==> src/rtl/updown_mod_counter_if.sv <==
// Control/status bundle for updown_mod_counter: the driver side is the master,
// the counter itself is the slave.
interface updown_mod_counter_if #(
  parameter int WIDTH = 8
);
  logic             CLR;
  logic             LD;
  logic [WIDTH-1:0] D;
  logic             CE;
  logic             CI;
  logic             M;
  logic             SAT;
  logic [WIDTH-1:0] LIMIT;
  logic             CLR_OVF;
  logic [WIDTH-1:0] Q;
  logic             CO;
  logic             OVF;
  logic             TC;

  modport master (
    output CLR, LD, D, CE, CI, M, SAT, LIMIT, CLR_OVF,
    input  Q, CO, OVF, TC
  );

  modport slave (
    input  CLR, LD, D, CE, CI, M, SAT, LIMIT, CLR_OVF,
    output Q, CO, OVF, TC
  );
endinterface

==> src/rtl/updown_mod_counter.sv <==
// Up/down counter over 0..LIMIT with load, wrap/saturate, sticky overflow
// and a combinational terminal count for chaining TC into the next CI.
module updown_mod_counter #(
  parameter int WIDTH = 8
) (
  input  logic CLK,
  input  logic RST_,
  updown_mod_counter_if.slave bus
);

  logic [WIDTH-1:0] r_q;
  logic             r_co;
  logic             r_ovf;

  logic [WIDTH-1:0] w_q_nxt;
  logic             w_co_nxt;
  logic             w_ovf_nxt;
  logic             w_bound;
  logic             w_step;
  logic [WIDTH-1:0] w_ld_val;

  assign w_step   = bus.CE & bus.CI;
  assign w_ld_val = (bus.D > bus.LIMIT) ? bus.LIMIT : bus.D;

  always_comb begin
    w_q_nxt   = r_q;
    w_co_nxt  = 1'b0;
    w_bound   = 1'b0;
    w_ovf_nxt = r_ovf & ~bus.CLR_OVF;
    if (bus.CLR) begin
      w_q_nxt   = '0;
      w_ovf_nxt = 1'b0;
    end else if (bus.LD) begin
      w_q_nxt = w_ld_val;
    end else if (w_step) begin
      if (!bus.M) begin
        // Q above a lowered LIMIT still counts as the upper boundary
        if (r_q < bus.LIMIT) begin
          w_q_nxt = r_q + WIDTH'(1);
        end else begin
          w_bound  = 1'b1;
          w_q_nxt  = bus.SAT ? bus.LIMIT : '0;
          w_co_nxt = ~bus.SAT;
        end
      end else begin
        if (r_q > bus.LIMIT) begin
          w_q_nxt = bus.LIMIT;
        end else if (r_q != '0) begin
          w_q_nxt = r_q - WIDTH'(1);
        end else begin
          w_bound  = 1'b1;
          w_q_nxt  = bus.SAT ? '0 : bus.LIMIT;
          w_co_nxt = ~bus.SAT;
        end
      end
      // a boundary event wins over a simultaneous sticky clear
      if (w_bound) begin
        w_ovf_nxt = 1'b1;
      end
    end
  end

  always_ff @(posedge CLK or negedge RST_) begin
    if (!RST_) begin
      r_q   <= '0;
      r_co  <= 1'b0;
      r_ovf <= 1'b0;
    end else begin
      r_q   <= w_q_nxt;
      r_co  <= w_co_nxt;
      r_ovf <= w_ovf_nxt;
    end
  end

  assign bus.Q   = r_q;
  assign bus.CO  = r_co;
  assign bus.OVF = r_ovf;
  assign bus.TC  = bus.CI & (bus.M ? (r_q == '0) : (r_q >= bus.LIMIT));

endmodule

==> src/flat_wrapper.sv <==
// flat-port wrapper written by rule: the top's interface ports become plain ports
module updown_mod_counter_flat 
#(
  parameter int WIDTH = 8
)
  (CLK, RST_, bus_CLR, bus_LD, bus_D, bus_CE, bus_CI, bus_M, bus_SAT, bus_LIMIT, bus_CLR_OVF, bus_Q, bus_CO, bus_OVF, bus_TC);
  updown_mod_counter_if #(.WIDTH(WIDTH)) bus_i ();
  input  logic CLK;
  input  logic RST_;
  input wire logic [$bits(bus_i.CLR)-1:0] bus_CLR;
  input wire logic [$bits(bus_i.LD)-1:0] bus_LD;
  input wire logic [$bits(bus_i.D)-1:0] bus_D;
  input wire logic [$bits(bus_i.CE)-1:0] bus_CE;
  input wire logic [$bits(bus_i.CI)-1:0] bus_CI;
  input wire logic [$bits(bus_i.M)-1:0] bus_M;
  input wire logic [$bits(bus_i.SAT)-1:0] bus_SAT;
  input wire logic [$bits(bus_i.LIMIT)-1:0] bus_LIMIT;
  input wire logic [$bits(bus_i.CLR_OVF)-1:0] bus_CLR_OVF;
  output wire logic [$bits(bus_i.Q)-1:0] bus_Q;
  output wire logic [$bits(bus_i.CO)-1:0] bus_CO;
  output wire logic [$bits(bus_i.OVF)-1:0] bus_OVF;
  output wire logic [$bits(bus_i.TC)-1:0] bus_TC;
  assign bus_i.CLR = bus_CLR;
  assign bus_i.LD = bus_LD;
  assign bus_i.D = bus_D;
  assign bus_i.CE = bus_CE;
  assign bus_i.CI = bus_CI;
  assign bus_i.M = bus_M;
  assign bus_i.SAT = bus_SAT;
  assign bus_i.LIMIT = bus_LIMIT;
  assign bus_i.CLR_OVF = bus_CLR_OVF;
  assign bus_Q = bus_i.Q;
  assign bus_CO = bus_i.CO;
  assign bus_OVF = bus_i.OVF;
  assign bus_TC = bus_i.TC;
  updown_mod_counter #(.WIDTH(WIDTH)) u_core (.CLK(CLK), .RST_(RST_), .bus(bus_i));
endmodule
==> config.mk <==
export PLATFORM = asap7
export DESIGN_NAME = updown_mod_counter_flat
export DESIGN_NICKNAME = d
export VERILOG_FILES = /design/src/rtl/updown_mod_counter_if.sv /design/src/rtl/updown_mod_counter.sv /design/src/flat_wrapper.sv
export SDC_FILE = /design/constraint.sdc
export NUM_CORES = 1
export LEC_CHECK = 0
export ABC_AREA = 0
export BUFFER_PORTS_ARGS = -buffer_cell BUFx2_ASAP7_75t_R
export CAP_MARGIN = 20
export CORE_MARGIN = 1.5
export CORE_UTILIZATION = 40
export CORNER = TC
export CTS_CLUSTER_SIZE = 10
export DETAILED_ROUTE_END_ITERATION = 10
export PLACE_DENSITY = 0.64
export SKIP_CTS_REPAIR_TIMING = 1
export SLEW_MARGIN = 40
export SYNTH_ARGS = -nofsm -noshare
export SYNTH_HDL_FRONTEND = slang
export SYNTH_SLANG_ARGS = --single-unit
==> constraint.sdc <==
# times in ps, capacitances in fF
create_clock -name CLK -period 405 [get_ports CLK]
set_clock_uncertainty 5 [all_clocks]
set_input_delay 60.75 -clock CLK [delete_from_list [all_inputs] [get_ports CLK]]
set_output_delay 60.75 -clock CLK [all_outputs]
set_load 10 [all_outputs]
; After elaboration in Yosys (flattened, before gate mapping)
; Cells that the tools add are included.
[totals]
romBits = 0
word_cells = 46
mem_count = 0
latch_bits = 0
inputBits = 25
ramBits = 0
reg_bits = 10
[op_classes]
div_mod_pow = 0
n_addsub = 2
n_mul = 0
shifts = 0
eq_ne = 0
n_lt_le_gt_ge = 4
n_reduce_logical = 3
bitwise = 5
muxes = 29
[ops]
columns = operator, count
row1 = $mux W8, 10
row2 = $mux W1, 19
row3 = $gt A8 B8 Y1, 2
row4 = $add A8 B1 Y8 const B, 1
row5 = $ge A8 B8 Y1, 1
row6 = $logic_not A8 Y1, 1
row7 = $lt A8 B8 Y1, 1
row8 = $reduce_bool A8 Y1, 1
row9 = $sub A8 B1 Y8 const B, 1
row10 = $and A1 B1 Y1, 3
row11 = $reduce_bool A3 Y1, 1
row12 = $not A1 Y1, 2

; Longest topological paths before layout
; Gate-level depths: netlist of the first run.
[logic_depth]
ltp_word = 11
depth_mapped = 10
depth_no_buf = 7

; Worst setup path after synthesis of the first run
; OpenSTA, ideal clock, no wires.
[synth_path]
path_kind = reg-to-reg
start = register u_core.r_q[4] (netlist: u_core.bus.Q[4])
end = register u_core.r_co (netlist: u_core.bus.CO)
path_buffers = 3
synth_period_minus_slack_ps = 357.4
setup_slack_ps = 47.6
stages_incl_launch_ff = 11
setup_ps = 20.3
t_arrival_ps = 332.1
cell_sequence = DFFASRHQNx1 -> BUFx6f -> OA22x2 -> OR4x1 -> OA211x2 -> BUFx6f -> NAND2x2 -> OA211x2 -> BUFx6f -> AND3x1 -> AND3x2
[synth_between]
elab_chain_cells = 7
word_cells_on_any_way = 10
[synth_rtl]
columns = element, line
row1 = start: declaration, updown_mod_counter.sv:11  ; logic [WIDTH-1:0] r_q;
row2 = start signal: assignment, updown_mod_counter.sv:69  ; r_q <= w_q_nxt;
row3 = "parallel branches: the longest is 3 deep, another holds $lt A8 B8 Y1", n/a
row4 = $mux W1 (*), updown_mod_counter.sv:36  ; if (!bus.M) begin
row5 = $mux W1 (*), updown_mod_counter.sv:35  ; end else if (w_step) begin
row6 = $mux W1 (*), updown_mod_counter.sv:33  ; end else if (bus.LD) begin
row7 = $mux W1 (*), updown_mod_counter.sv:30  ; if (bus.CLR) begin
row8 = named net u_core.w_co_nxt, updown_mod_counter.sv:16  ; logic w_co_nxt;
row9 = end signal: assignment, updown_mod_counter.sv:70  ; r_co <= w_co_nxt;
row10 = end: declaration, updown_mod_counter.sv:12  ; logic r_co;
; Mark *: on every way through the listed nets, which the timed path passes.
; A chain may end at the register's enable or synchronous reset.

; Final worst setup path of the first run
[layout_path]
start = register u_core.r_q[4] (netlist: u_core.bus.Q[4])
end = output bus_TC
[layout_between]
elab_chain_cells = 3
word_cells_on_any_way = 4
[layout_rtl]
columns = element, line
row1 = $ge A8 B8 Y1 / $logic_not A8 Y1 (equally long branches), updown_mod_counter.sv:78  ; assign bus.TC = bus.CI & (bus.M ? (r_q == '0) : (r_q >= bus.LIMIT));
row2 = $mux W1 (*), updown_mod_counter.sv:78
row3 = $and A1 B1 Y1 (*), updown_mod_counter.sv:78
row4 = end: declaration, flat_wrapper.sv:22  ; output wire logic [$bits(bus_i.TC)-1:0] bus_TC;
; Every way passes the cells marked *; elsewhere a longest branch is shown, timed or not.

==> metrics, run 1 <==
normalized max-slew margin=72.37%; Worst VDD drop=0.001298 V; GP Congestion=0.5859; M3 Use GR=13.70%; busiest grt layer=M2; Initial Util=41.39%; Final setup viols=0; Die H=11.32 um; R2R depth=9; worst min-delay path class=in -> async; count of mapped cells out of synthesis=238; PortBufs=35; DRT antenna net count=0; status=finished clean; CP most frequent cell=OA211x2; Sw Pwr=0.08668 mW; CTS tree=done; clock slew at reported path FFs=23 ps; CP max-delay cell=DFFASRHQNx1; Iteration-0 DRC Markers=50; max-cap check violation count=0; mapped cell area=27.70 um^2; DRC=0; CP Launch Type=flop; reg-to-reg startpoint=u_core.bus.Q[0]; GR Util M4=1.309%; most frequent cells in the layout=BUFx2, INVx1, AND3x1, BUFx3; Power Internal=0.1040 mW; Setup crit end kind=output pin; Clk pwr share=14.3%; Net Sw Frac=45.45%; crit path max fanout=10; htree depth=1; FF+latch count, synth=10; syn avg cell area=0.1164 um^2; Worst-Skew Late Latency=41 ps; overall routing resource usage=6.832%; num ports=36; final wirelength=706 um; Logic pwr share=70.4%; Slew Viols, Final=0; FMAX=2.545 GHz; Crit Path Class=reg -> out; die area=128.2 um^2; clk root buf=BUFx2; pre-CTS WS=38.00 ps; Via-to-Cell Ratio=7.058; sequential power share=15.4%; first-pass GRT wire length=1112 um; Detail Placement HPWL=568.9 um; Congestion Overflow GR=0; dominant synthesized flop cell=DFFASRHQNx1; area grow syn2layout=16.11%; crit-path cells=OA22x2, OR4x1, OA211x2, NAND2x2, OA211x2, BUFx3; nets=310; core area=66.92 um^2; Slew @ Worst Pin=88.41 ps; commonest non-fill, non-tap cell in the layout=BUFx2; RSZ-0062 raised after global routing=false; M2 Use GR=16.18%; Final WS setup=12.01 ps; crit path DAT=327 ps; ys async rst share=100.0%; sequential share of the synthesized area=13.68%; worst hold slack=10.56 ps; largest net degree at the start of global routing=12; row count=30; antenna diode count=0; Synth cell types=41; drt pass-1 iters=3; post-route minimum period=393.0 ps; Worst setup startpoint=u_core.bus.Q[4]; CTS Buffer Depth=2; share of cells above drive strength 1=45.42%; CP max stage delay=74 ps; final hold violation count=0; total number of vias=2428; Pwr per Cell Area=5930 nW/um^2; clk sinks=10; wire per inst=2.052 um; period utilization=97.03%; Leakage=24.04 nW; total CTS buffers=3; Die X-Extent=11.32 um; Yosys warnings=1; vias in the first global route=2205; Critical Path RT=339 ps
[layout make-up]
class | instances | area (um^2)
tap | 60 | 1.750
clock buffer | 4 | 0.3937
tie | 10 | 0.4374
sequential | 10 | 3.791
multi-input combinational | 182 | 20.65
inverter | 27 | 1.181
fill | 368 | 34.76
timing repair buffer | 51 | 3.966
[state kept, by name (all words and copies together), names as in the netlist]
register	count
u_core.bus.Q	8
u_core.bus.CO	1
u_core.bus.OVF	1
[logic make-up after synthesis]
| group | Yosys count | share of synthesized area (%) |
|---|---|---|
| fa+ha+maj | 2 | 0.9474 |
| other cells | 1 | 0.1579 |
| flops | 10 | 13.68 |
| xor+xnor | 20 | 11.79 |
| buf+inv | 45 | 11.63 |
| simple gates | 92 | 30.68 |
| compound gates | 68 | 31.11 |
[power by group through the flow]
stage                     registers (mW)  clock network (mW)  logic (mW)
after global routing              0.0296              0.0283       0.139
after floorplan                   0.0275                   0       0.115
final                             0.0293              0.0272       0.134
after CTS                         0.0314              0.0273       0.126
after detailed placement          0.0320                   0       0.126
after global placement            0.0319                   0       0.126
[worst paths after layout]
path | slack, ps | to
min in group CLK | 39 | u_core.bus.OVF
max in group asynchronous | 367 | u_core.bus.Q[5]
min | 11 | u_core.bus.CO
max | 12 | bus_TC
max reg2reg | 31 | u_core.bus.Q[7]
min reg2reg | 75 | u_core.bus.OVF
[Yosys cell counts (2+ instances only)]
cell type    count  share of area [%]
INVx1           27                4.3
AND3x1          20                6.3
AND2x2          14                4.4
OA211x2         14                5.9
OR3x1           14                4.4
AO21x1          12                3.8
DFFASRHQNx1     10                 14
XNOR2x2         10                5.8
BUFx6f           9                4.7
NAND2x1          9                2.8
NOR2x1           9                2.8
OR2x2            8                2.5
OA21x2           7                2.6
OAI21x1          7                2.9
AOI21x1          6                2.5
OR4x1            6                2.2
XOR2x2           6                3.5
BUFx3            5                1.6
AND4x1           4                1.5
BUFx2            4                1.1
AO221x1          3                1.6
AO32x1           3                1.3
AOI221x1         3                2.2
OA31x2           3                2.4
OR5x1            3                1.3
XNOR2x1          3                1.9
AO31x2           2                1.7
AOI211x1         2                1.3
MAJx2            2               0.95
NAND2x2          2                1.1
[routing by layer]
| layer | wire length, um | vias to the layer above |
|---|---|---|
| M4 | 78 | 13 |
| M1 | - | 926 |
| M3 | 336 | 174 |
| M7 | 0 | - |
| M5 | 20 | 0 |
| M2 | 271 | 1315 |
| M6 | 0 | 0 |
[through the flow]
| step | utilization, % | instances | TNS (ps) | total power, mW | cell area, um^2 |
|---|---|---|---|---|---|
| 4_1_cts | 46.99 | 336 | -10.73 | 0.1850 | 31.45 |
| 5_1_grt | 48.06 | 344 | 0 | 0.1974 | 32.16 |
| 3_5_place_dp | 46.41 | 332 | 0 | 0.1581 | 31.06 |
| 6_report | 48.06 | 344 | 0 | 0.1907 | 32.16 |
| 2_1_floorplan | - | 247 | 0 | 0.1429 | 28.10 |
| 3_3_place_gp | 46.41 | 332 | 0 | 0.1580 | 31.06 |
[critical path, delay by kind of cell (launching register included)]
family / cells / cell delay [ps]
AO/OA/AOI/OAI: 3 / 123
buffers and inverters: 1 / 31
AND/OR/NAND/NOR: 2 / 55
flip-flops: 1 / 74
Power figures use the tool's default switching activity.
==> run 2, diff against run 1 <==
- SETUP_SLACK_MARGIN: unset -> 20.0
==> run 2 against run 1 <==
Critical path depth did not move. Setup slack improved by 15 ps. Sequential share of layout area fell by 0.35 points. Count of clock-buffer cells in the layout did not move. Sequential power barely moved. Critical path type unchanged.
==> metrics, run 2 (synthesized netlist as in run 1, its figures left out) <==
status=finished clean; R2R depth=9 (unchanged); Reg area=3.791 um^2 (unchanged); crit path max fanout=5 (-5); num ports=36 (unchanged); worst reg-to-reg setup slack=29 ps (-2 ps); sequential power share=14.7% (-0.7 points); FF-to-FF End=u_core.bus.Q[7]; PortBufs=35 (unchanged); Worst-Skew Late Latency=41 ps (about the same); Die H=11.32 um (unchanged); CP max-delay cell=DFFASRHQNx1; WP depth=6 (unchanged); share of cells above drive strength 1=47.26% (+1.8 points); max-cap check violation count=0 (unchanged); Slew @ Worst Pin=88.71 ps (+0.2991 ps); total CTS buffers=3 (unchanged); CP Launch Type=flop; Power Internal=0.1091 mW (+4.9%); final hold violation count=0 (unchanged); Detail Placement HPWL=568.9 um (unchanged); most frequent cells in the layout=BUFx2, INVx1, BUFx3, AND3x1; Clk pwr share=13.7% (-0.6 points); Critical Path RT=339 ps (about the same); Power, Total=0.1974 mW (+3.5%); Slew Viols, Final=0 (unchanged); die area=128.2 um^2 (unchanged); Layout Utilization=49.54% (+1.5 points); Sw Pwr=0.08829 mW (+1.9%); core area=66.92 um^2 (unchanged); total number of vias=2495 (+2.8%); Design Area, Final=33.15 um^2 (+3.1%); post-route minimum period=378.3 ps (-14.69 ps); commonest non-fill, non-tap cell in the layout=BUFx2; FMAX=2.643 GHz (+3.9%); GP Congestion=0.5859 (unchanged); Congestion Overflow GR=0 (unchanged); Leakage=25.51 nW (+6.1%); Post-Place Cell Area=31.06 um^2 (unchanged); worst hold slack=10.33 ps (-0.2301 ps); vias in the first global route=2205 (unchanged); final wirelength=714 um (+1.1%); antenna diode count=0 (unchanged); CTS Buffer Depth=2 (unchanged); DRT antenna net count=0 (unchanged); largest net degree at the start of global routing=12 (unchanged); TNS Setup=0 ps (unchanged); worst path bufs/invs=1 (unchanged); Crit Path Class=reg -> out; Filler Cells Inserted=357 (-3.0%); Worst setup startpoint=u_core.bus.Q[3]; Worst VDD drop=0.001354 V (+4.3%); CTS tree=done; nets=318 (+2.6%); htree depth=1 (unchanged); wire per inst=2.028 um (-1.2%); RSZ-0062 raised after global routing=true; Via-to-Cell Ratio=7.088 (+0.42%); overall routing resource usage=6.832% (unchanged); Net Sw Frac=44.72% (-0.73 points); Die X-Extent=11.32 um (unchanged); multi-input logic area=20.82 um^2 (+0.85%); Final setup viols=0 (unchanged); cell family with most CP delay=flip-flops; clk root buf=BUFx2; clock slew at reported path FFs=23 ps (about the same); Logic pwr share=71.6% (+1.2 points); crit-path cells=XNOR2x2, OR4x1, AO21x2, NAND2x2, OA211x2, BUFx6f; CP endpoint=bus_TC; DRC=0 (unchanged); row count=30 (unchanged); Pwr per Cell Area=5955 nW/um^2 (+0.42%); normalized max-slew margin=72.28% (-0.094 points); worst min-delay path class=in -> async; first-pass GRT wire length=1112 um (unchanged); clk sinks=10 (unchanged); Initial Util=41.39% (unchanged); Setup crit end kind=output pin; period utilization=93.41% (-3.6 points); drt pass-1 iters=4 (+1); Iteration-0 DRC Markers=51 (+2.0%); crit path DAT=313 ps (-15 ps); CP max stage delay=79 ps (+5 ps); area grow syn2layout=19.68%; reg-to-reg startpoint=u_core.bus.Q[0]; max reg flops=8 (unchanged)
==> run 2: power groups by stage <==
stage | Sequential, mW | Combinational, mW | Clock, mW
floorplan | 0.0275 | 0.115 | 0
global route | 0.0293 | 0.147 | 0.0283
global placement | 0.0319 | 0.126 | 0
finish | 0.0290 | 0.141 | 0.0271
detailed placement | 0.0320 | 0.126 | 0
CTS | 0.0314 | 0.126 | 0.0273
==> run 2: how the worst min path moves through the flow <==
| stage | slack (ps) | cells after the start | end |
|---|---|---|---|
| detailed placement | 61 | 1 | u_core.bus.CO |
| floorplan | 35 | 0 | u_core.bus.CO |
| CTS | 11 | 1 | u_core.bus.CO |
| global placement | 61 | 1 | u_core.bus.Q[0] |
| finish | 10 | 1 | u_core.bus.CO |
| global route | 11 | 1 | u_core.bus.CO |
==> run 2: metrics by stage <==
stage               std cells  setup WS, ps
finish                    352         26.70
global route              352         17.71
CTS                       336        -10.73
detailed placement        332         38.00
global placement          332         38.64
floorplan                 247         47.64
==> run 2: layout make-up <==
class	count	share of cell area [%]
Clock buffer	4	1.187
Timing Repair Buffer	59	14.42
Inverter	27	3.562
Tie cell	10	1.319
Sequential cell	10	11.43
Multi-Input combinational cell	182	62.80
Tap cell	60	5.277
==> run 2: per-layer routing <==
metal	track usage, %	routed length, um
M7	0	0
M6	0	0
M5	1.815	19
M4	1.309	85
M3	13.70	341
M2	16.18	268
==> run 3, diff against run 2 <==
- PLACE_DENSITY: 0.64 -> 0.68
==> run 3 against run 2 <==
Critical path depth is the same. Sequential power is essentially flat. Wire length is 2.1% lower. First-iteration DRC count rose by 25%. Die area unchanged. Sequential cell count stayed put. Core utilization up 0.087 points. Clock power shrank 32%.
==> metrics, run 3 (synthesized netlist as in run 1, its figures left out) <==
M3 WL=326 um (-4.4%); Initial Util=41.39% (unchanged); GP Congestion=0.6041 (+3.1%); total number of vias=2461 (-1.4%); die area=128.2 um^2 (unchanged); reg-to-reg startpoint=u_core.bus.Q[1]; Pwr per Cell Area=5694 nW/um^2 (-4.4%); CP Launch Type=flop; Congestion Overflow GR=0 (unchanged); period utilization=93.58% (+0.17 points); Slew @ Worst Pin=88.21 ps (-0.4945 ps); area grow syn2layout=19.89%; crit path max fanout=6 (+1); overall routing resource usage=6.696% (-0.14 points); final hold violation count=0 (unchanged); cell family with most CP delay=simple AND/OR/NAND/NOR gates; clk sinks=10 (unchanged); CP max stage delay=75 ps (-4 ps); crit-path cells=BUFx3, AND5x2, AND4x1, OR2x2, OA211x2, BUFx4f; antenna diode count=0 (unchanged); drt pass-1 iters=2 (-2); R2R depth=9 (unchanged); CP max-delay cell=DFFASRHQNx1; status=finished clean; Slew Viols, Final=0 (unchanged); Detail Placement HPWL=570.7 um (+0.32%); Reg area=3.791 um^2 (unchanged); crit path DAT=313 ps (about the same); max layer used=M5; Worst setup startpoint=u_core.bus.Q[3]; multi-input logic area=20.82 um^2 (unchanged); RSZ-0062 raised after global routing=false; worst hold slack=11.84 ps (+1.510 ps); worst min-delay path class=in -> async; Final setup viols=0 (unchanged); final wirelength=699 um (-2.1%); Iteration-0 DRC Markers=64 (+25%); num ports=36 (unchanged); Via-to-Cell Ratio=6.952 (-1.9%); Leakage=25.50 nW (about the same); post-route minimum period=379.0 ps (+0.6985 ps); most frequent cells in the layout=BUFx2, INVx1, BUFx3, AND3x1; max-cap check violation count=0 (unchanged); FMAX=2.639 GHz (-0.18%); row count=30 (unchanged); FF-to-FF End=u_core.bus.Q[7]; Worst-Skew Late Latency=41 ps (about the same); largest net degree at the start of global routing=12 (unchanged); normalized max-slew margin=72.43% (+0.15 points); worst reg-to-reg setup slack=29 ps (about the same); max reg flops=8 (unchanged); Critical Path RT=339 ps (about the same); htree depth=1 (unchanged); DRT antenna net count=0 (unchanged); share of cells above drive strength 1=47.62% (+0.36 points); Die X-Extent=11.32 um (unchanged); CTS Buffer Depth=2 (unchanged); worst path bufs/invs=2 (+1); M2 Wirelength=252 um (-6.0%); Setup crit end kind=output pin; CTS tree=done; Filler Cells Inserted=396 (+11%); Die H=11.32 um (unchanged); clk root buf=BUFx2; commonest non-fill, non-tap cell in the layout=BUFx2; first-pass GRT wire length=1093 um (-1.7%); PortBufs=35 (unchanged); DRC=0 (unchanged); wire per inst=1.975 um (-2.7%); nets=321 (+0.94%); clock slew at reported path FFs=21 ps (-2 ps); Crit Path Class=reg -> out; vias in the first global route=2213 (+0.36%); Final WS setup=26.00 ps (-0.6985 ps); total CTS buffers=3 (unchanged); M4 WL=102 um (+20%); pre-CTS WS=39.68 ps (+1.676 ps); Worst VDD drop=0.001085 V (-20%); core area=66.92 um^2 (unchanged)
## run 3: power by group
part / internal [mW] / total (mW) / leakage [nW] / switching [mW]
registers: 0.0250 / 0.0287 / 1.57 / 0.00362
clock network: 0.00765 / 0.0183 / 0.205 / 0.0106
logic: 0.0687 / 0.142 / 23.7 / 0.0735
## run 3: final cells by class
| class | count | area share (%) |
|---|---|---|
| Tap cell | 60 | 5.268 |
| Tie cell | 10 | 1.317 |
| Timing Repair Buffer | 62 | 15.10 |
| Sequential cell | 10 | 11.41 |
| Clock buffer | 3 | 0.6585 |
| Inverter | 27 | 3.556 |
| Multi-Input combinational cell | 182 | 62.69 |
## run 3: stage by stage
stage	setup TNS [ps]	cell area [um^2]	power, mW	utilization (%)	cells
after detailed placement	0	31.41	0.1591	46.93	336
after global placement	0	31.41	0.1591	46.93	336
final	0	33.21	0.1891	49.63	354
after floorplan	0	28.10	0.1429	-	247
after CTS	-3.699	31.62	0.1775	47.25	339
after global routing	0	33.21	0.1959	49.63	354
## run 3: worst max path at each step
stage                                  to  slack [ps]  cells after the start
after floorplan             u_core.bus.CO          48                     10
after global placement    u_core.bus.Q[7]          38                      9
after detailed placement  u_core.bus.Q[7]          40                      9
after CTS                          bus_TC          -4                      6
after global routing               bus_TC          20                      6
final                              bus_TC          26                      6
## run 3: metal layers
layer / up-vias / track usage (%)
M1: 948 / -
M2: 1308 / 15.87
M3: 193 / 12.89
M4: 12 / 2.235
M5: 0 / 1.485
M6: 0 / 0
M7: - / 0
## run 3: worst register-to-register path: stages, from the launching register on
cell and delay (ps):
DFFASRHQNx1 69, BUFx6f 28, BUFx3 20, OR3x1 40, OR3x1 47, OR3x1 41, XNOR2x1 24, AND3x1 19
OR5x1 46, AO32x1 33
